`src/rtl/motion_compensator_if.sv`:
```
// rtl/motion_compensator_if.sv - request, search-memory, residual and output signals of the motion compensator
interface motion_compensator_if;
  logic       start;
  logic       pred_only;
  logic [3:0] motionX;
  logic [3:0] motionY;
  logic       busy;
  logic       done;
  logic [9:0] AddressS;
  logic       s_rd;
  logic [7:0] S;
  logic       res_valid;
  logic [8:0] res_data;
  logic       res_ready;
  logic       out_valid;
  logic       out_ready;
  logic [7:0] out_pixel;
  logic [7:0] out_index;
  logic       out_last;

  modport slave (
    input  start, pred_only, motionX, motionY, S, res_valid, res_data, out_ready,
    output busy, done, AddressS, s_rd, res_ready, out_valid, out_pixel, out_index, out_last
  );

  modport master (
    output start, pred_only, motionX, motionY, S, res_valid, res_data, out_ready,
    input  busy, done, AddressS, s_rd, res_ready, out_valid, out_pixel, out_index, out_last
  );
endinterface

```
`src/rtl/motion_compensator.sv`:
```
// rtl/motion_compensator.sv - fetch predicted 16x16 block, add residual, saturate, stream out
module motion_compensator #(
  parameter int MEM_LAT    = 1,
  parameter int FIFO_DEPTH = 4
) (
  input logic                 clock,
  input logic                 reset_n,
  motion_compensator_if.slave mc
);
  localparam int PW = (FIFO_DEPTH > 1) ? $clog2(FIFO_DEPTH) : 1;
  localparam int CW = PW + 1;
  localparam logic [CW-1:0] DEPTH_C = CW'(FIFO_DEPTH);

  typedef enum logic [1:0] {IDLE, RUN, DRAIN, DONE} state_t;

  state_t             state;
  logic [3:0]         off_x;
  logic [3:0]         off_y;
  logic               pred_only_q;
  logic [8:0]         issued;
  logic [8:0]         issued_next;
  logic [CW-1:0]      occ;
  logic [CW-1:0]      occ_next;
  logic [CW-1:0]      fifo_count;
  logic [PW-1:0]      wr_ptr;
  logic [PW-1:0]      rd_ptr;
  logic [7:0]         fifo_mem [FIFO_DEPTH];
  logic [MEM_LAT-1:0] pipe;
  logic [7:0]         pop_cnt;
  logic               arrive;
  logic               fifo_has;
  logic               pop;
  logic               push;
  logic               fifo_pop;
  logic [7:0]         head;
  logic [7:0]         recon;
  logic [8:0]         res_eff;
  logic [9:0]         sum;

  // Row and column never exceed 30, so a 5-bit row shifted by 5 plus a 5-bit column fits 10 bits.
  function automatic logic [9:0] addr_of(input logic [3:0] ox, input logic [3:0] oy,
                                         input logic [7:0] idx);
    logic [4:0] row;
    logic [4:0] col;
    row = {1'b0, oy} + {1'b0, idx[7:4]};
    col = {1'b0, ox} + {1'b0, idx[3:0]};
    return {row, 5'b00000} + {5'b00000, col};
  endfunction

  // Pop pairing, fall-through head selection, saturation and occupancy bookkeeping.
  always_comb begin
    arrive      = pipe[MEM_LAT-1];
    fifo_has    = (fifo_count != '0);
    head        = fifo_has ? fifo_mem[rd_ptr] : mc.S;
    pop         = ((state == RUN) || (state == DRAIN)) && (fifo_has || arrive) &&
                  (pred_only_q || mc.res_valid) && (!mc.out_valid || mc.out_ready);
    fifo_pop    = pop && fifo_has;
    push        = arrive && !(pop && !fifo_has);
    res_eff     = pred_only_q ? 9'd0 : mc.res_data;
    sum         = {2'b00, head} + {res_eff[8], res_eff};
    recon       = sum[9] ? 8'd0 : (sum[8] ? 8'hFF : sum[7:0]);
    issued_next = issued + {8'd0, mc.s_rd};
    occ_next    = occ + {{(CW-1){1'b0}}, mc.s_rd} - {{(CW-1){1'b0}}, pop};
  end

  assign mc.res_ready = pop && !pred_only_q;

  // Block sequencer: vector latch, read issue with occupancy credit, done pulse.
  always_ff @(posedge clock or negedge reset_n) begin
    if (!reset_n) begin
      state       <= IDLE;
      off_x       <= 4'd0;
      off_y       <= 4'd0;
      pred_only_q <= 1'b0;
      issued      <= 9'd0;
      occ         <= '0;
      mc.busy     <= 1'b0;
      mc.done     <= 1'b0;
      mc.s_rd     <= 1'b0;
      mc.AddressS <= 10'd0;
    end else begin
      mc.done <= 1'b0;
      case (state)
        IDLE: begin
          if (mc.start) begin
            off_x       <= mc.motionX + 4'd8;
            off_y       <= mc.motionY + 4'd9;
            pred_only_q <= mc.pred_only;
            issued      <= 9'd0;
            occ         <= '0;
            mc.busy     <= 1'b1;
            mc.s_rd     <= 1'b1;
            mc.AddressS <= addr_of(mc.motionX + 4'd8, mc.motionY + 4'd9, 8'd0);
            state       <= RUN;
          end
        end
        RUN: begin
          issued <= issued_next;
          occ    <= occ_next;
          if (issued_next == 9'd256) begin
            mc.s_rd <= 1'b0;
            state   <= DRAIN;
          end else if (occ_next < DEPTH_C) begin
            mc.s_rd     <= 1'b1;
            mc.AddressS <= addr_of(off_x, off_y, issued_next[7:0]);
          end else begin
            mc.s_rd <= 1'b0;
          end
        end
        DRAIN: begin
          occ <= occ_next;
          if (mc.out_valid && mc.out_ready && mc.out_last) begin
            mc.busy <= 1'b0;
            mc.done <= 1'b1;
            state   <= DONE;
          end
        end
        default: begin
          state <= IDLE;
        end
      endcase
    end
  end

  // Read-return tracker: a bit per in-flight read, emerging when S is valid.
  always_ff @(posedge clock or negedge reset_n) begin
    if (!reset_n) begin
      pipe <= '0;
    end else begin
      pipe[0] <= mc.s_rd;
      for (int i = 1; i < MEM_LAT; i++) pipe[i] <= pipe[i-1];
    end
  end

  // Prediction FIFO pointers and fill level.
  always_ff @(posedge clock or negedge reset_n) begin
    if (!reset_n) begin
      wr_ptr     <= '0;
      rd_ptr     <= '0;
      fifo_count <= '0;
    end else begin
      if (push) wr_ptr <= wr_ptr + 1'b1;
      if (fifo_pop) rd_ptr <= rd_ptr + 1'b1;
      fifo_count <= fifo_count + {{(CW-1){1'b0}}, push} - {{(CW-1){1'b0}}, fifo_pop};
    end
  end

  // Prediction FIFO storage.
  always_ff @(posedge clock) begin
    if (push) fifo_mem[wr_ptr] <= mc.S;
  end

  // Output register: loads on pop, holds under backpressure, clears once accepted.
  always_ff @(posedge clock or negedge reset_n) begin
    if (!reset_n) begin
      pop_cnt      <= 8'd0;
      mc.out_valid <= 1'b0;
      mc.out_pixel <= 8'd0;
      mc.out_index <= 8'd0;
      mc.out_last  <= 1'b0;
    end else if ((state == IDLE) && mc.start) begin
      pop_cnt <= 8'd0;
    end else if (pop) begin
      mc.out_pixel <= recon;
      mc.out_index <= pop_cnt;
      mc.out_last  <= (pop_cnt == 8'd255);
      mc.out_valid <= 1'b1;
      pop_cnt      <= pop_cnt + 8'd1;
    end else if (mc.out_ready) begin
      mc.out_valid <= 1'b0;
    end
  end
endmodule

```
`src/flat_wrapper.sv`:
```
// flat-port wrapper written by rule: the top's interface ports become plain ports
module motion_compensator_flat 
#(
  parameter int MEM_LAT    = 1,
  parameter int FIFO_DEPTH = 4
)
  (clock, reset_n, mc_start, mc_pred_only, mc_motionX, mc_motionY, mc_S, mc_res_valid, mc_res_data, mc_out_ready, mc_busy, mc_done, mc_AddressS, mc_s_rd, mc_res_ready, mc_out_valid, mc_out_pixel, mc_out_index, mc_out_last);
  motion_compensator_if mc_i ();
  input logic clock;
  input logic reset_n;
  input wire logic [$bits(mc_i.start)-1:0] mc_start;
  input wire logic [$bits(mc_i.pred_only)-1:0] mc_pred_only;
  input wire logic [$bits(mc_i.motionX)-1:0] mc_motionX;
  input wire logic [$bits(mc_i.motionY)-1:0] mc_motionY;
  input wire logic [$bits(mc_i.S)-1:0] mc_S;
  input wire logic [$bits(mc_i.res_valid)-1:0] mc_res_valid;
  input wire logic [$bits(mc_i.res_data)-1:0] mc_res_data;
  input wire logic [$bits(mc_i.out_ready)-1:0] mc_out_ready;
  output wire logic [$bits(mc_i.busy)-1:0] mc_busy;
  output wire logic [$bits(mc_i.done)-1:0] mc_done;
  output wire logic [$bits(mc_i.AddressS)-1:0] mc_AddressS;
  output wire logic [$bits(mc_i.s_rd)-1:0] mc_s_rd;
  output wire logic [$bits(mc_i.res_ready)-1:0] mc_res_ready;
  output wire logic [$bits(mc_i.out_valid)-1:0] mc_out_valid;
  output wire logic [$bits(mc_i.out_pixel)-1:0] mc_out_pixel;
  output wire logic [$bits(mc_i.out_index)-1:0] mc_out_index;
  output wire logic [$bits(mc_i.out_last)-1:0] mc_out_last;
  assign mc_i.start = mc_start;
  assign mc_i.pred_only = mc_pred_only;
  assign mc_i.motionX = mc_motionX;
  assign mc_i.motionY = mc_motionY;
  assign mc_i.S = mc_S;
  assign mc_i.res_valid = mc_res_valid;
  assign mc_i.res_data = mc_res_data;
  assign mc_i.out_ready = mc_out_ready;
  assign mc_busy = mc_i.busy;
  assign mc_done = mc_i.done;
  assign mc_AddressS = mc_i.AddressS;
  assign mc_s_rd = mc_i.s_rd;
  assign mc_res_ready = mc_i.res_ready;
  assign mc_out_valid = mc_i.out_valid;
  assign mc_out_pixel = mc_i.out_pixel;
  assign mc_out_index = mc_i.out_index;
  assign mc_out_last = mc_i.out_last;
  motion_compensator #(.MEM_LAT(MEM_LAT), .FIFO_DEPTH(FIFO_DEPTH)) u_core (.clock(clock), .reset_n(reset_n), .mc(mc_i));
endmodule
```
`config.mk`:
```
export PLATFORM = asap7
export DESIGN_NAME = motion_compensator_flat
export DESIGN_NICKNAME = d
export VERILOG_FILES = /design/src/rtl/motion_compensator_if.sv /design/src/rtl/motion_compensator.sv /design/src/flat_wrapper.sv
export SDC_FILE = /design/constraint.sdc
export NUM_CORES = 1
export LEC_CHECK = 0
export BUFFER_PORTS_ARGS = -buffer_cell BUFx2_ASAP7_75t_R
export CELL_PAD_IN_SITES_DETAIL_PLACEMENT = 0
export CELL_PAD_IN_SITES_GLOBAL_PLACEMENT = 1
export CORE_UTILIZATION = 52
export CORNER = TC
export DETAILED_ROUTE_END_ITERATION = 8
export PLACE_DENSITY = 0.85
export RECOVER_POWER = 25
export SYNTH_ARGS = -nofsm -noshare
export SYNTH_HDL_FRONTEND = slang
export SYNTH_SLANG_ARGS = --single-unit
```
`constraint.sdc`:
```
# times in ps, capacitances in fF
create_clock -name clock -period 1190 [get_ports clock]
set_clock_uncertainty 10 [all_clocks]
set_input_delay 238 -clock clock [delete_from_list [all_inputs] [get_ports clock]]
set_output_delay 238 -clock clock [all_outputs]
set_load 5 [all_outputs]
```
`asap7_excerpts/config.mk`:
```
# Some lines of asap7/config.mk
# The design's config.mk overrides what is set with ?=.
export DONT_USE_CELLS          = *x1p*_ASAP7* *xp*_ASAP7*
export DONT_USE_CELLS          += SDF* ICG*
export PLACE_DENSITY ?= 0.60
export MIN_ROUTING_LAYER       ?= M2
export MIN_CLK_ROUTING_LAYER   ?= M4
export MAX_ROUTING_LAYER       ?= M7
```
`asap7_excerpts/tech.lef`:
```
# Some lines of asap7/lef/asap7_tech_1x_201209.lef
LAYER M1
  TYPE ROUTING ;
  DIRECTION VERTICAL ;
  PITCH 0.036 ;
  WIDTH 0.018 ;
END M1
LAYER M2
  TYPE ROUTING ;
  DIRECTION HORIZONTAL ;
  WIDTH 0.018 ;
  PITCH 0.045 0.036 ;
END M2
LAYER M3
  TYPE ROUTING ;
  DIRECTION VERTICAL ;
  PITCH 0.036 ;
  WIDTH 0.018 ;
END M3
LAYER M4
  TYPE ROUTING ;
  DIRECTION HORIZONTAL ;
  PITCH 0.048 ;
  WIDTH 0.024 ;
END M4
LAYER M5
  TYPE ROUTING ;
  DIRECTION VERTICAL ;
  PITCH 0.048 ;
  WIDTH 0.024 ;
END M5
LAYER M6
  TYPE ROUTING ;
  DIRECTION HORIZONTAL ;
  PITCH 0.064 ;
  WIDTH 0.032 ;
END M6
LAYER M7
  TYPE ROUTING ;
  DIRECTION VERTICAL ;
  PITCH 0.064 ;
  WIDTH 0.032 ;
  TYPE ROUTING ;
  DIRECTION VERTICAL ;
END M7
# Some lines of asap7/lef/asap7sc7p5t_28_R_1x_220121a.lef
SITE asap7sc7p5t
  CLASS CORE ;
  SIZE 0.054 BY 0.270 ;
END asap7sc7p5t
```
`asap7_excerpts/setRC.tcl`:
```
# Some lines of asap7/setRC.tcl
# kohm/um and fF/um, for estimates until the routed wires are extracted.
set_layer_rc -layer M2 -resistance 4.62311E-02 -capacitance 1.84542E-01
set_layer_rc -layer M3 -resistance 3.63251E-02 -capacitance 1.53955E-01
set_layer_rc -layer M4 -resistance 2.03083E-02 -capacitance 1.89434E-01
set_layer_rc -layer M5 -resistance 1.93005E-02 -capacitance 1.71593E-01
set_layer_rc -layer M6 -resistance 1.18619E-02 -capacitance 1.76146E-01
set_layer_rc -layer M7 -resistance 1.25311E-02 -capacitance 1.47030E-01
set_wire_rc -signal -resistance 3.23151E-02 -capacitance 1.73323E-01
set_wire_rc -clock -resistance 5.13971E-02 -capacitance 1.44549E-01
```
`asap7_excerpts/cells.lib`:
```
/* An excerpt, not the whole library; the values are those that the flow read. It holds, for a
   selection of cell families, the type with the most total area after synthesis. It also covers
   part of the worst setup path after synthesis. Some of that path's arcs have their delay table,
   with only the index points near the path's slews and loads. Of an arc's conditions, only those
   that set its delay on the path are kept. Units and nominal conditions, the same in each file, are
   given once. Other cells, attributes and tables are omitted. */
/* asap7/lib/NLDM/asap7sc7p5t_AO_RVT_TT_nldm_211120.lib.gz */
library (asap7sc7p5t_AO_RVT_TT_nldm_211120) {
  delay_model : table_lookup;
  capacitive_load_unit (1,ff);
  leakage_power_unit : "1pW";
  time_unit : "1ps";
  voltage_unit : "1V";
  nom_temperature : 25;
  nom_voltage : 0.7;
  operating_conditions (PVT_0P7V_25C) {
    process : 1;
    temperature : 25;
    voltage : 0.7;
  }
  cell (AO21x1_ASAP7_75t_R) {
    area : 0.08748;
    leakage_power () {
      value : 121.333;
    }
    pin (Y) {
      direction : output;
      function : "(A1 * A2) + (B)";
    }
    pin (A1) {
      direction : input;
      capacitance : 0.556025;
      rise_capacitance : 0.556025;
      fall_capacitance : 0.547479;
    }
    pin (A2) {
      direction : input;
      capacitance : 0.57002;
      rise_capacitance : 0.57002;
      fall_capacitance : 0.56961;
    }
    pin (B) {
      direction : input;
      capacitance : 0.570737;
      rise_capacitance : 0.56451;
      fall_capacitance : 0.570737;
    }
  }
}
/* asap7/lib/NLDM/asap7sc7p5t_INVBUF_RVT_TT_nldm_220122.lib.gz */
library (asap7sc7p5t_INVBUF_RVT_TT_nldm_211120) {
  lu_table_template (delay_template_7x7_x1) {
    variable_1 : input_net_transition;
    variable_2 : total_output_net_capacitance;
  }
  cell (BUFx2_ASAP7_75t_R) {
    area : 0.0729;
    pin (Y) {
      direction : output;
      function : "A";
      timing () {
        related_pin : "A";
        timing_sense : positive_unate;
        timing_type : combinational;
        cell_fall (delay_template_7x7_x1) {
          index_1 ("10, 20, 40");
          index_2 ("2.88, 5.76, 11.52");
          values ( \
            "23.2247, 28.4881, 38.1668", \
            "26.8191, 32.0155, 41.7962", \
            "33.4216, 38.7057, 48.4234" \
          );
        }
      }
    }
    pin (A) {
      direction : input;
      capacitance : 0.534279;
      rise_capacitance : 0.534279;
      fall_capacitance : 0.53423;
    }
  }
  cell (BUFx3_ASAP7_75t_R) {
    area : 0.08748;
    pin (Y) {
      direction : output;
      function : "A";
      timing () {
        related_pin : "A";
        timing_sense : positive_unate;
        timing_type : combinational;
        cell_fall (delay_template_7x7_x1) {
          index_1 ("5, 10, 20, 40");
          index_2 ("2.88, 5.76, 11.52, 23.04");
          values ( \
            "18.8667, 22.6254, 29.2754, 41.9648", \
            "20.5664, 24.3236, 30.9962, 43.6936", \
            "24.2364, 27.9728, 34.4761, 47.1618", \
            "30.5576, 34.4179, 41.1153, 53.6814" \
          );
        }
      }
    }
    pin (A) {
      direction : input;
      capacitance : 0.62959;
      rise_capacitance : 0.62959;
      fall_capacitance : 0.629566;
    }
  }
}
/* asap7/lib/NLDM/asap7sc7p5t_OA_RVT_TT_nldm_211120.lib.gz */
library (asap7sc7p5t_OA_RVT_TT_nldm_211120) {
  lu_table_template (delay_template_7x7_x1) {
    variable_1 : input_net_transition;
    variable_2 : total_output_net_capacitance;
  }
  cell (OA21x2_ASAP7_75t_R) {
    area : 0.10206;
    pin (Y) {
      direction : output;
      function : "(A1 * B) + (A2 * B)";
      timing () {
        related_pin : "B";
        timing_sense : positive_unate;
        timing_type : combinational;
        when : "(A1 * !A2)";
        cell_fall (delay_template_7x7_x1) {
          index_1 ("10, 20");
          index_2 ("1.44, 2.88, 5.76");
          values ( \
            "18.7101, 21.695, 26.8477", \
            "22.3075, 25.2924, 30.4652" \
          );
        }
      }
    }
    pin (A1) {
      direction : input;
      capacitance : 0.554684;
      rise_capacitance : 0.547145;
      fall_capacitance : 0.554684;
    }
    pin (A2) {
      direction : input;
      capacitance : 0.584891;
      rise_capacitance : 0.583924;
      fall_capacitance : 0.584891;
    }
    pin (B) {
      direction : input;
      capacitance : 0.572654;
      rise_capacitance : 0.572654;
      fall_capacitance : 0.565111;
    }
  }
}
/* asap7/lib/NLDM/asap7sc7p5t_SEQ_RVT_TT_nldm_220123.lib */
library (asap7sc7p5t_SEQ_RVT_TT_nldm_220123) {
  cell (DFFASRHQNx1_ASAP7_75t_R) {
    area : 0.37908;
    leakage_power () {
      value : 288.555;
    }
    pin (QN) {
      direction : output;
      function : "IQN";
    }
    pin (CLK) {
      direction : input;
      capacitance : 0.462899;
      rise_capacitance : 0.462899;
      fall_capacitance : 0.461096;
    }
    pin (D) {
      direction : input;
      capacitance : 0.561679;
      rise_capacitance : 0.561679;
      fall_capacitance : 0.558755;
    }
    pin (RESETN) {
      direction : input;
      capacitance : 0.73979;
      rise_capacitance : 0.73979;
      fall_capacitance : 0.737324;
    }
    pin (SETN) {
      direction : input;
      capacitance : 1.07945;
      rise_capacitance : 1.07724;
      fall_capacitance : 1.07945;
    }
    ff (IQN,IQNN) {
      clear : "!SETN";
      clocked_on : "CLK";
      next_state : "!D";
      preset : "!RESETN";
    }
  }
}
/* asap7/lib/NLDM/asap7sc7p5t_SIMPLE_RVT_TT_nldm_211120.lib.gz */
library (asap7sc7p5t_SIMPLE_RVT_TT_nldm_211120) {
  lu_table_template (delay_template_7x7_x1) {
    variable_1 : input_net_transition;
    variable_2 : total_output_net_capacitance;
  }
  cell (AND2x2_ASAP7_75t_R) {
    area : 0.08748;
    pin (Y) {
      direction : output;
      function : "(A * B)";
      timing () {
        related_pin : "B";
        timing_sense : positive_unate;
        timing_type : combinational;
        cell_fall (delay_template_7x7_x1) {
          index_1 ("20, 40, 80");
          index_2 ("2.88, 5.76, 11.52");
          values ( \
            "27.4639, 32.7735, 42.4365", \
            "34.0313, 39.3245, 49.0644", \
            "43.3393, 48.9381, 58.8166" \
          );
        }
      }
    }
    pin (A) {
      direction : input;
      capacitance : 0.483326;
      rise_capacitance : 0.483326;
      fall_capacitance : 0.470103;
    }
    pin (B) {
      direction : input;
      capacitance : 0.526322;
      rise_capacitance : 0.526025;
      fall_capacitance : 0.526322;
    }
  }
  cell (NAND2x1_ASAP7_75t_R) {
    area : 0.08748;
    leakage_power () {
      value : 91.2355;
    }
    pin (Y) {
      direction : output;
      function : "(!A) + (!B)";
    }
    pin (A) {
      direction : input;
      capacitance : 0.990183;
      rise_capacitance : 0.990183;
      fall_capacitance : 0.953971;
    }
    pin (B) {
      direction : input;
      capacitance : 0.990331;
      rise_capacitance : 0.988843;
      fall_capacitance : 0.990331;
    }
  }
  cell (OR2x2_ASAP7_75t_R) {
    area : 0.08748;
    pin (Y) {
      direction : output;
      function : "(A) + (B)";
      timing () {
        related_pin : "B";
        timing_sense : positive_unate;
        timing_type : combinational;
        cell_fall (delay_template_7x7_x1) {
          index_1 ("5, 10");
          index_2 ("1.44, 2.88");
          values ( \
            "22.7402, 26.1801", \
            "24.0987, 27.5225" \
          );
        }
      }
    }
    pin (A) {
      direction : input;
      capacitance : 0.506717;
      rise_capacitance : 0.495458;
      fall_capacitance : 0.506717;
    }
    pin (B) {
      direction : input;
      capacitance : 0.520764;
      rise_capacitance : 0.520764;
      fall_capacitance : 0.519559;
    }
  }
  cell (XNOR2x2_ASAP7_75t_R) {
    area : 0.16038;
    leakage_power () {
      value : 236.537;
    }
    pin (Y) {
      direction : output;
      function : "(A * B) + (!A * !B)";
    }
    pin (A) {
      direction : input;
      capacitance : 0.972655;
      rise_capacitance : 0.968393;
      fall_capacitance : 0.972655;
    }
    pin (B) {
      direction : input;
      capacitance : 0.940348;
      rise_capacitance : 0.940348;
      fall_capacitance : 0.83577;
    }
  }
}
```
Use of the excerpt's cells after synthesis:

Cells by type
* DFFASRHQNx1: count 70, total area 26.536 µm²
* AO21x1: count 58, total area 5.074 µm²
* NAND2x1: count 52, total area 4.549 µm²
* XNOR2x2: count 28, total area 4.491 µm²
* OA21x2: count 32, total area 3.266 µm²
* AND2x2: count 28, total area 2.449 µm²
* OR2x2: count 23, total area 2.012 µm²
* BUFx2: count 25, total area 1.822 µm²
* BUFx3: count 2, total area 0.175 µm²
* other types (30): count 283, total area 34.205 µm²
* total: count 601, total area 84.579 µm²

Slew, load and delay along the worst setup path after synthesis:

OpenSTA, ideal clock, no wires.

* path type: input -> output
* input arrival: 238.0 ps

Arcs
* OR2x2: timing arc B->Y, edges fall->fall, input slew 0.0 ps, fanout 1, output load 0.40 fF, arc delay 18.9 ps
* OA211x2: timing arc C->Y, edges fall->fall, input slew 8.1 ps, fanout 1, output load 0.63 fF, arc delay 35.7 ps
* BUFx3: timing arc A->Y, edges fall->fall, input slew 12.8 ps, fanout 8, output load 6.07 fF, arc delay 25.7 ps
* OA21x2: timing arc B->Y, edges fall->fall, input slew 18.2 ps, fanout 3, output load 1.90 fF, arc delay 22.6 ps
* BUFx2: timing arc A->Y, edges fall->fall, input slew 13.1 ps, fanout 10, output load 6.35 fF, arc delay 30.6 ps
* AND2x2: timing arc B->Y, edges fall->fall, input slew 25.6 ps, fanout 1, output load 5.00 fF, arc delay 33.2 ps

* arrival time: 404.7 ps
* data required time: 942.0 ps
* setup slack: 537.3 ps

==> flow_summary.toml <==
[hold_path]
hold_depth = 1
holdPathEnd = "u_core.mc.out_pixel[4]"
hp-start = "u_core.mc.out_pixel[4]"
min_path_type = "reg2reg"

[finish]
regArea_um2 = 35.9
final_util_pct = 60.4
diodes = 0
num-nets-final = 755
final_area_um2 = 95.3
multiInputGateArea_um2 = 43.3
fill_cells = 850
drive_above_1_share_pct = 34.0
areaGrowthSynthToFinish_pct = 12.6

[global_routing]
grt_pass1_wl_mm = 2.36
globalRoute.busiestLayer = "M2"
grtUsagem3_pct = 16.5
grtUsageTotal_pct = 8.39
grtUsagem2_pct = 20.0
grt_max_degree = 71
gr-total-overflow = 0
use_m4_pct = 1.72
grt_pass1_vias = 5047

[synthesis]
synth.top_cells.by_area = "DFFASRHQNx1 (31%), DFFHQNx1 (11%), AO21x1 (6.0%)"
synth_cell_types = 39
synth_top_area_share_pct = 31.4
synth_area_um2 = 84.6
synth-adder-area-share_pct = 3.88
synth_cells = 601
synth-compound-area-share_pct = 21.7
yosysTopAreaCell = "DFFASRHQNx1"
seq_area_frac_synth_pct = 42.4
ys_warn_count = 1
synth-simple-area-share_pct = 19.0
ys.flop_type = "DFFASRHQNx1"
synth_comb_area_leader = "compound AO/OA/AOI/OAI gates"
synth_xor_area_share_pct = 6.65
postSynthAreaPerCell_um2 = 0.141
async_reset_ff_share_pct = 68.6
ys_ff_latch = 102

[setup_path]
cp.required_ps = 942
worstSetupPathType = "in2out"
cp_data_arrival_time_ps = 452
crit-reg2reg-launch = "u_core.state[1]"
cp-end-kind = "output port"
cp_max_fo = 21
startpoint_type = "input pin"
crit_start = "mc_out_ready"
worstReg2RegEnd = "u_core.mc.AddressS[2]"
reg2reg_depth = 11
r2r_slack_ps = 617

[power]
p_switching_uw = 318
peakVddDrop_v = 0.00161
p_clk_share_pct = 8.2
p_leak_nw = 64.3
power_uw = 785
p_comb_share_pct = 61.8
power.internal_uw = 467
p_per_area_mw_per_mm2 = 8240
seqPwrFrac_pct = 30.0
switching_share_pct = 40.5

[routing]
route.vias.total = 5514
finalWirelength_mm = 1.43
first_pass_iters = 4
avgViaCountPerCell = 6.79
drtIter0Drc = 192
wl_m2_um = 590
wl_m3_um = 691
drc_errors = 0
routedWlPerCell_um = 1.77
ant_nets = 0
route.m4.wl_um = 101

[clock_tree]
numCtsBuffers = 9
cts.sinks = 102
cts_max_level = 3
cts_hold_buf = 0
insertion_delay_ps = 69
clk_path_buf_depth = 2
clk_pin_slew_worst_paths_ps = 32
cts_resized = 0
cts_tree = "built"
cts_root_buf = "BUFx4"
postCtsSetupBuffers = 0

[floorplan]
rows = 46
die_area_um2 = 218
start_util_pct = 53.7
ioPinCount = 63
die_w_um = 14.8
chipHeight_um = 14.8
core-area_um2 = 158

[placed_design]
placed_area_um2 = 92.6
portBuffers = 62
place_congestion = 0.540
hpwl_mm = 1.04

[timing]
rsz0062_at_grt = "false"
finalSetupTns_ps = 0
min_period_ps = 700
setup_violations = 0
max_slew_margin_pct = 0.409
worst_slew_pin_slew_ps = 319
min_period_over_period_pct = 58.8
finalHoldViolCount = 0
maxSlewViolCount = 0
max_freq_mhz = 1430

[flow_run]
max_cap_violations = 0

[run_status]
status = "complete, no violations"
==> power groups by stage <==
stage          combinational, mW  sequential, mW  clock [mW]
2_1_floorplan              0.459           0.225           0
3_3_place_gp               0.480           0.238           0
3_5_place_dp               0.485           0.239           0
4_1_cts                    0.487           0.235      0.0655
5_1_grt                    0.508           0.239      0.0685
6_report                   0.485           0.235      0.0646
==> worst max-delay path: stages <==
cell     delay, ps
BUFx2           18
OR2x2           23
OA211x2         51
OA21x2          54
AND2x2          37
BUFx2           27
==> cell usage after synthesis, drive strengths merged (2+ instances only) <==
| library cell | count |
|---|---|
| BUF | 29 |
| AOI21 | 9 |
| FA | 9 |
| OAI21 | 12 |
| NAND3 | 2 |
| AOI22 | 3 |
| OA211 | 24 |
| MAJ | 11 |
| AO32 | 3 |
| OR4 | 3 |
| NAND2 | 52 |
| AND2 | 28 |
| AND3 | 18 |
| OA31 | 8 |
| OR3 | 10 |
| AND5 | 2 |
| OAI22 | 6 |
| DFFHQN | 32 |
| AO22 | 2 |
| OA21 | 32 |
| INV | 70 |
| XOR2 | 7 |
| XNOR2 | 28 |
| AO21 | 61 |
| DFFASRHQN | 70 |
| NOR2 | 40 |
| OR2 | 23 |
| AOI211 | 2 |
==> how the worst max path moves through the flow <==
stage | end | slack [ps] | cells after the start
after detailed placement | u_core.mc.AddressS[2] | 481 | 12
after CTS | mc_res_ready | 489 | 6
after global placement | u_core.mc.AddressS[2] | 489 | 12
final | mc_res_ready | 490 | 6
after floorplan | mc_res_ready | 537 | 6
after global routing | mc_res_ready | 485 | 6
==> cell families after synthesis <==
| logic type | count (synthesis) |
|---|---|
| DFF | 102 |
| adders and majority gates | 20 |
| other | 1 |
| buffers and inverters | 99 |
| AOI/OAI and AO/OA | 164 |
| xor gates and xnor gates | 35 |
| and+or+nand+nor | 180 |
==> metrics by stage <==
| step | instances | setup WS, ps | hold WS (ps) |
|---|---|---|---|
| 6_report | 812 | 490 | 45.8 |
| 5_1_grt | 812 | 485 | 46.5 |
| 2_1_floorplan | 670 | 537 | 45.2 |
| 3_3_place_gp | 796 | 489 | 46.9 |
| 3_5_place_dp | 796 | 481 | 47.1 |
| 4_1_cts | 812 | 489 | 45.8 |
==> registers in the layout (all words and copies together) (netlist names) <==
name / count
u_core.state: 2
u_core.off_y: 4
u_core.rd_ptr: 2
u_core.wr_ptr: 2
u_core.arrive: 1
u_core.issued: 9
u_core.mc.out_last: 1
u_core.mc.s_rd: 1
u_core.mc.busy: 1
u_core.mc.out_valid: 1
u_core.pop_cnt: 8
u_core.mc.AddressS: 10
u_core.occ: 3
u_core.mc.out_index: 8
u_core.pred_only_q: 1
u_core.mc.done: 1
u_core.fifo_mem: 32
u_core.off_x: 4
u_core.mc.out_pixel: 8
u_core.fifo_count: 3
==> per-layer routing <==
layer | share of wire (%) | up-vias
M7 | 0 | -
M6 | 0 | 0
M5 | 3.5 | 0
M4 | 7.0 | 51
M3 | 48 | 247
M2 | 41 | 3096
M1 | - | 2120
==> cell type report <==
cell class / count / area share [%]
Tie cell: 70 / 3.21
Clock inverter: 6 / 1.38
Inverter: 70 / 3.21
Timing Repair Buffer: 63 / 4.82
Sequential cell: 102 / 37.7
Tap cell: 92 / 2.82
Clock buffer: 10 / 1.42
Multi-Input combinational cell: 399 / 45.5
==> cell usage in the layout, fill, tap and decap left out, drive strengths merged, types with 18 or more instances in the layout <==
cell type	Yosys	layout
INV	70	73
BUF	29	73
DFFASRHQN	70	70
TIEHI	1	70
AO21	61	61
NAND2	52	52
NOR2	40	40
OA21	32	32
DFFHQN	32	32
XNOR2	28	28
AND2	28	28
OA211	24	24
OR2	23	23
AND3	18	18
Power figures use the tool's default switching activity.
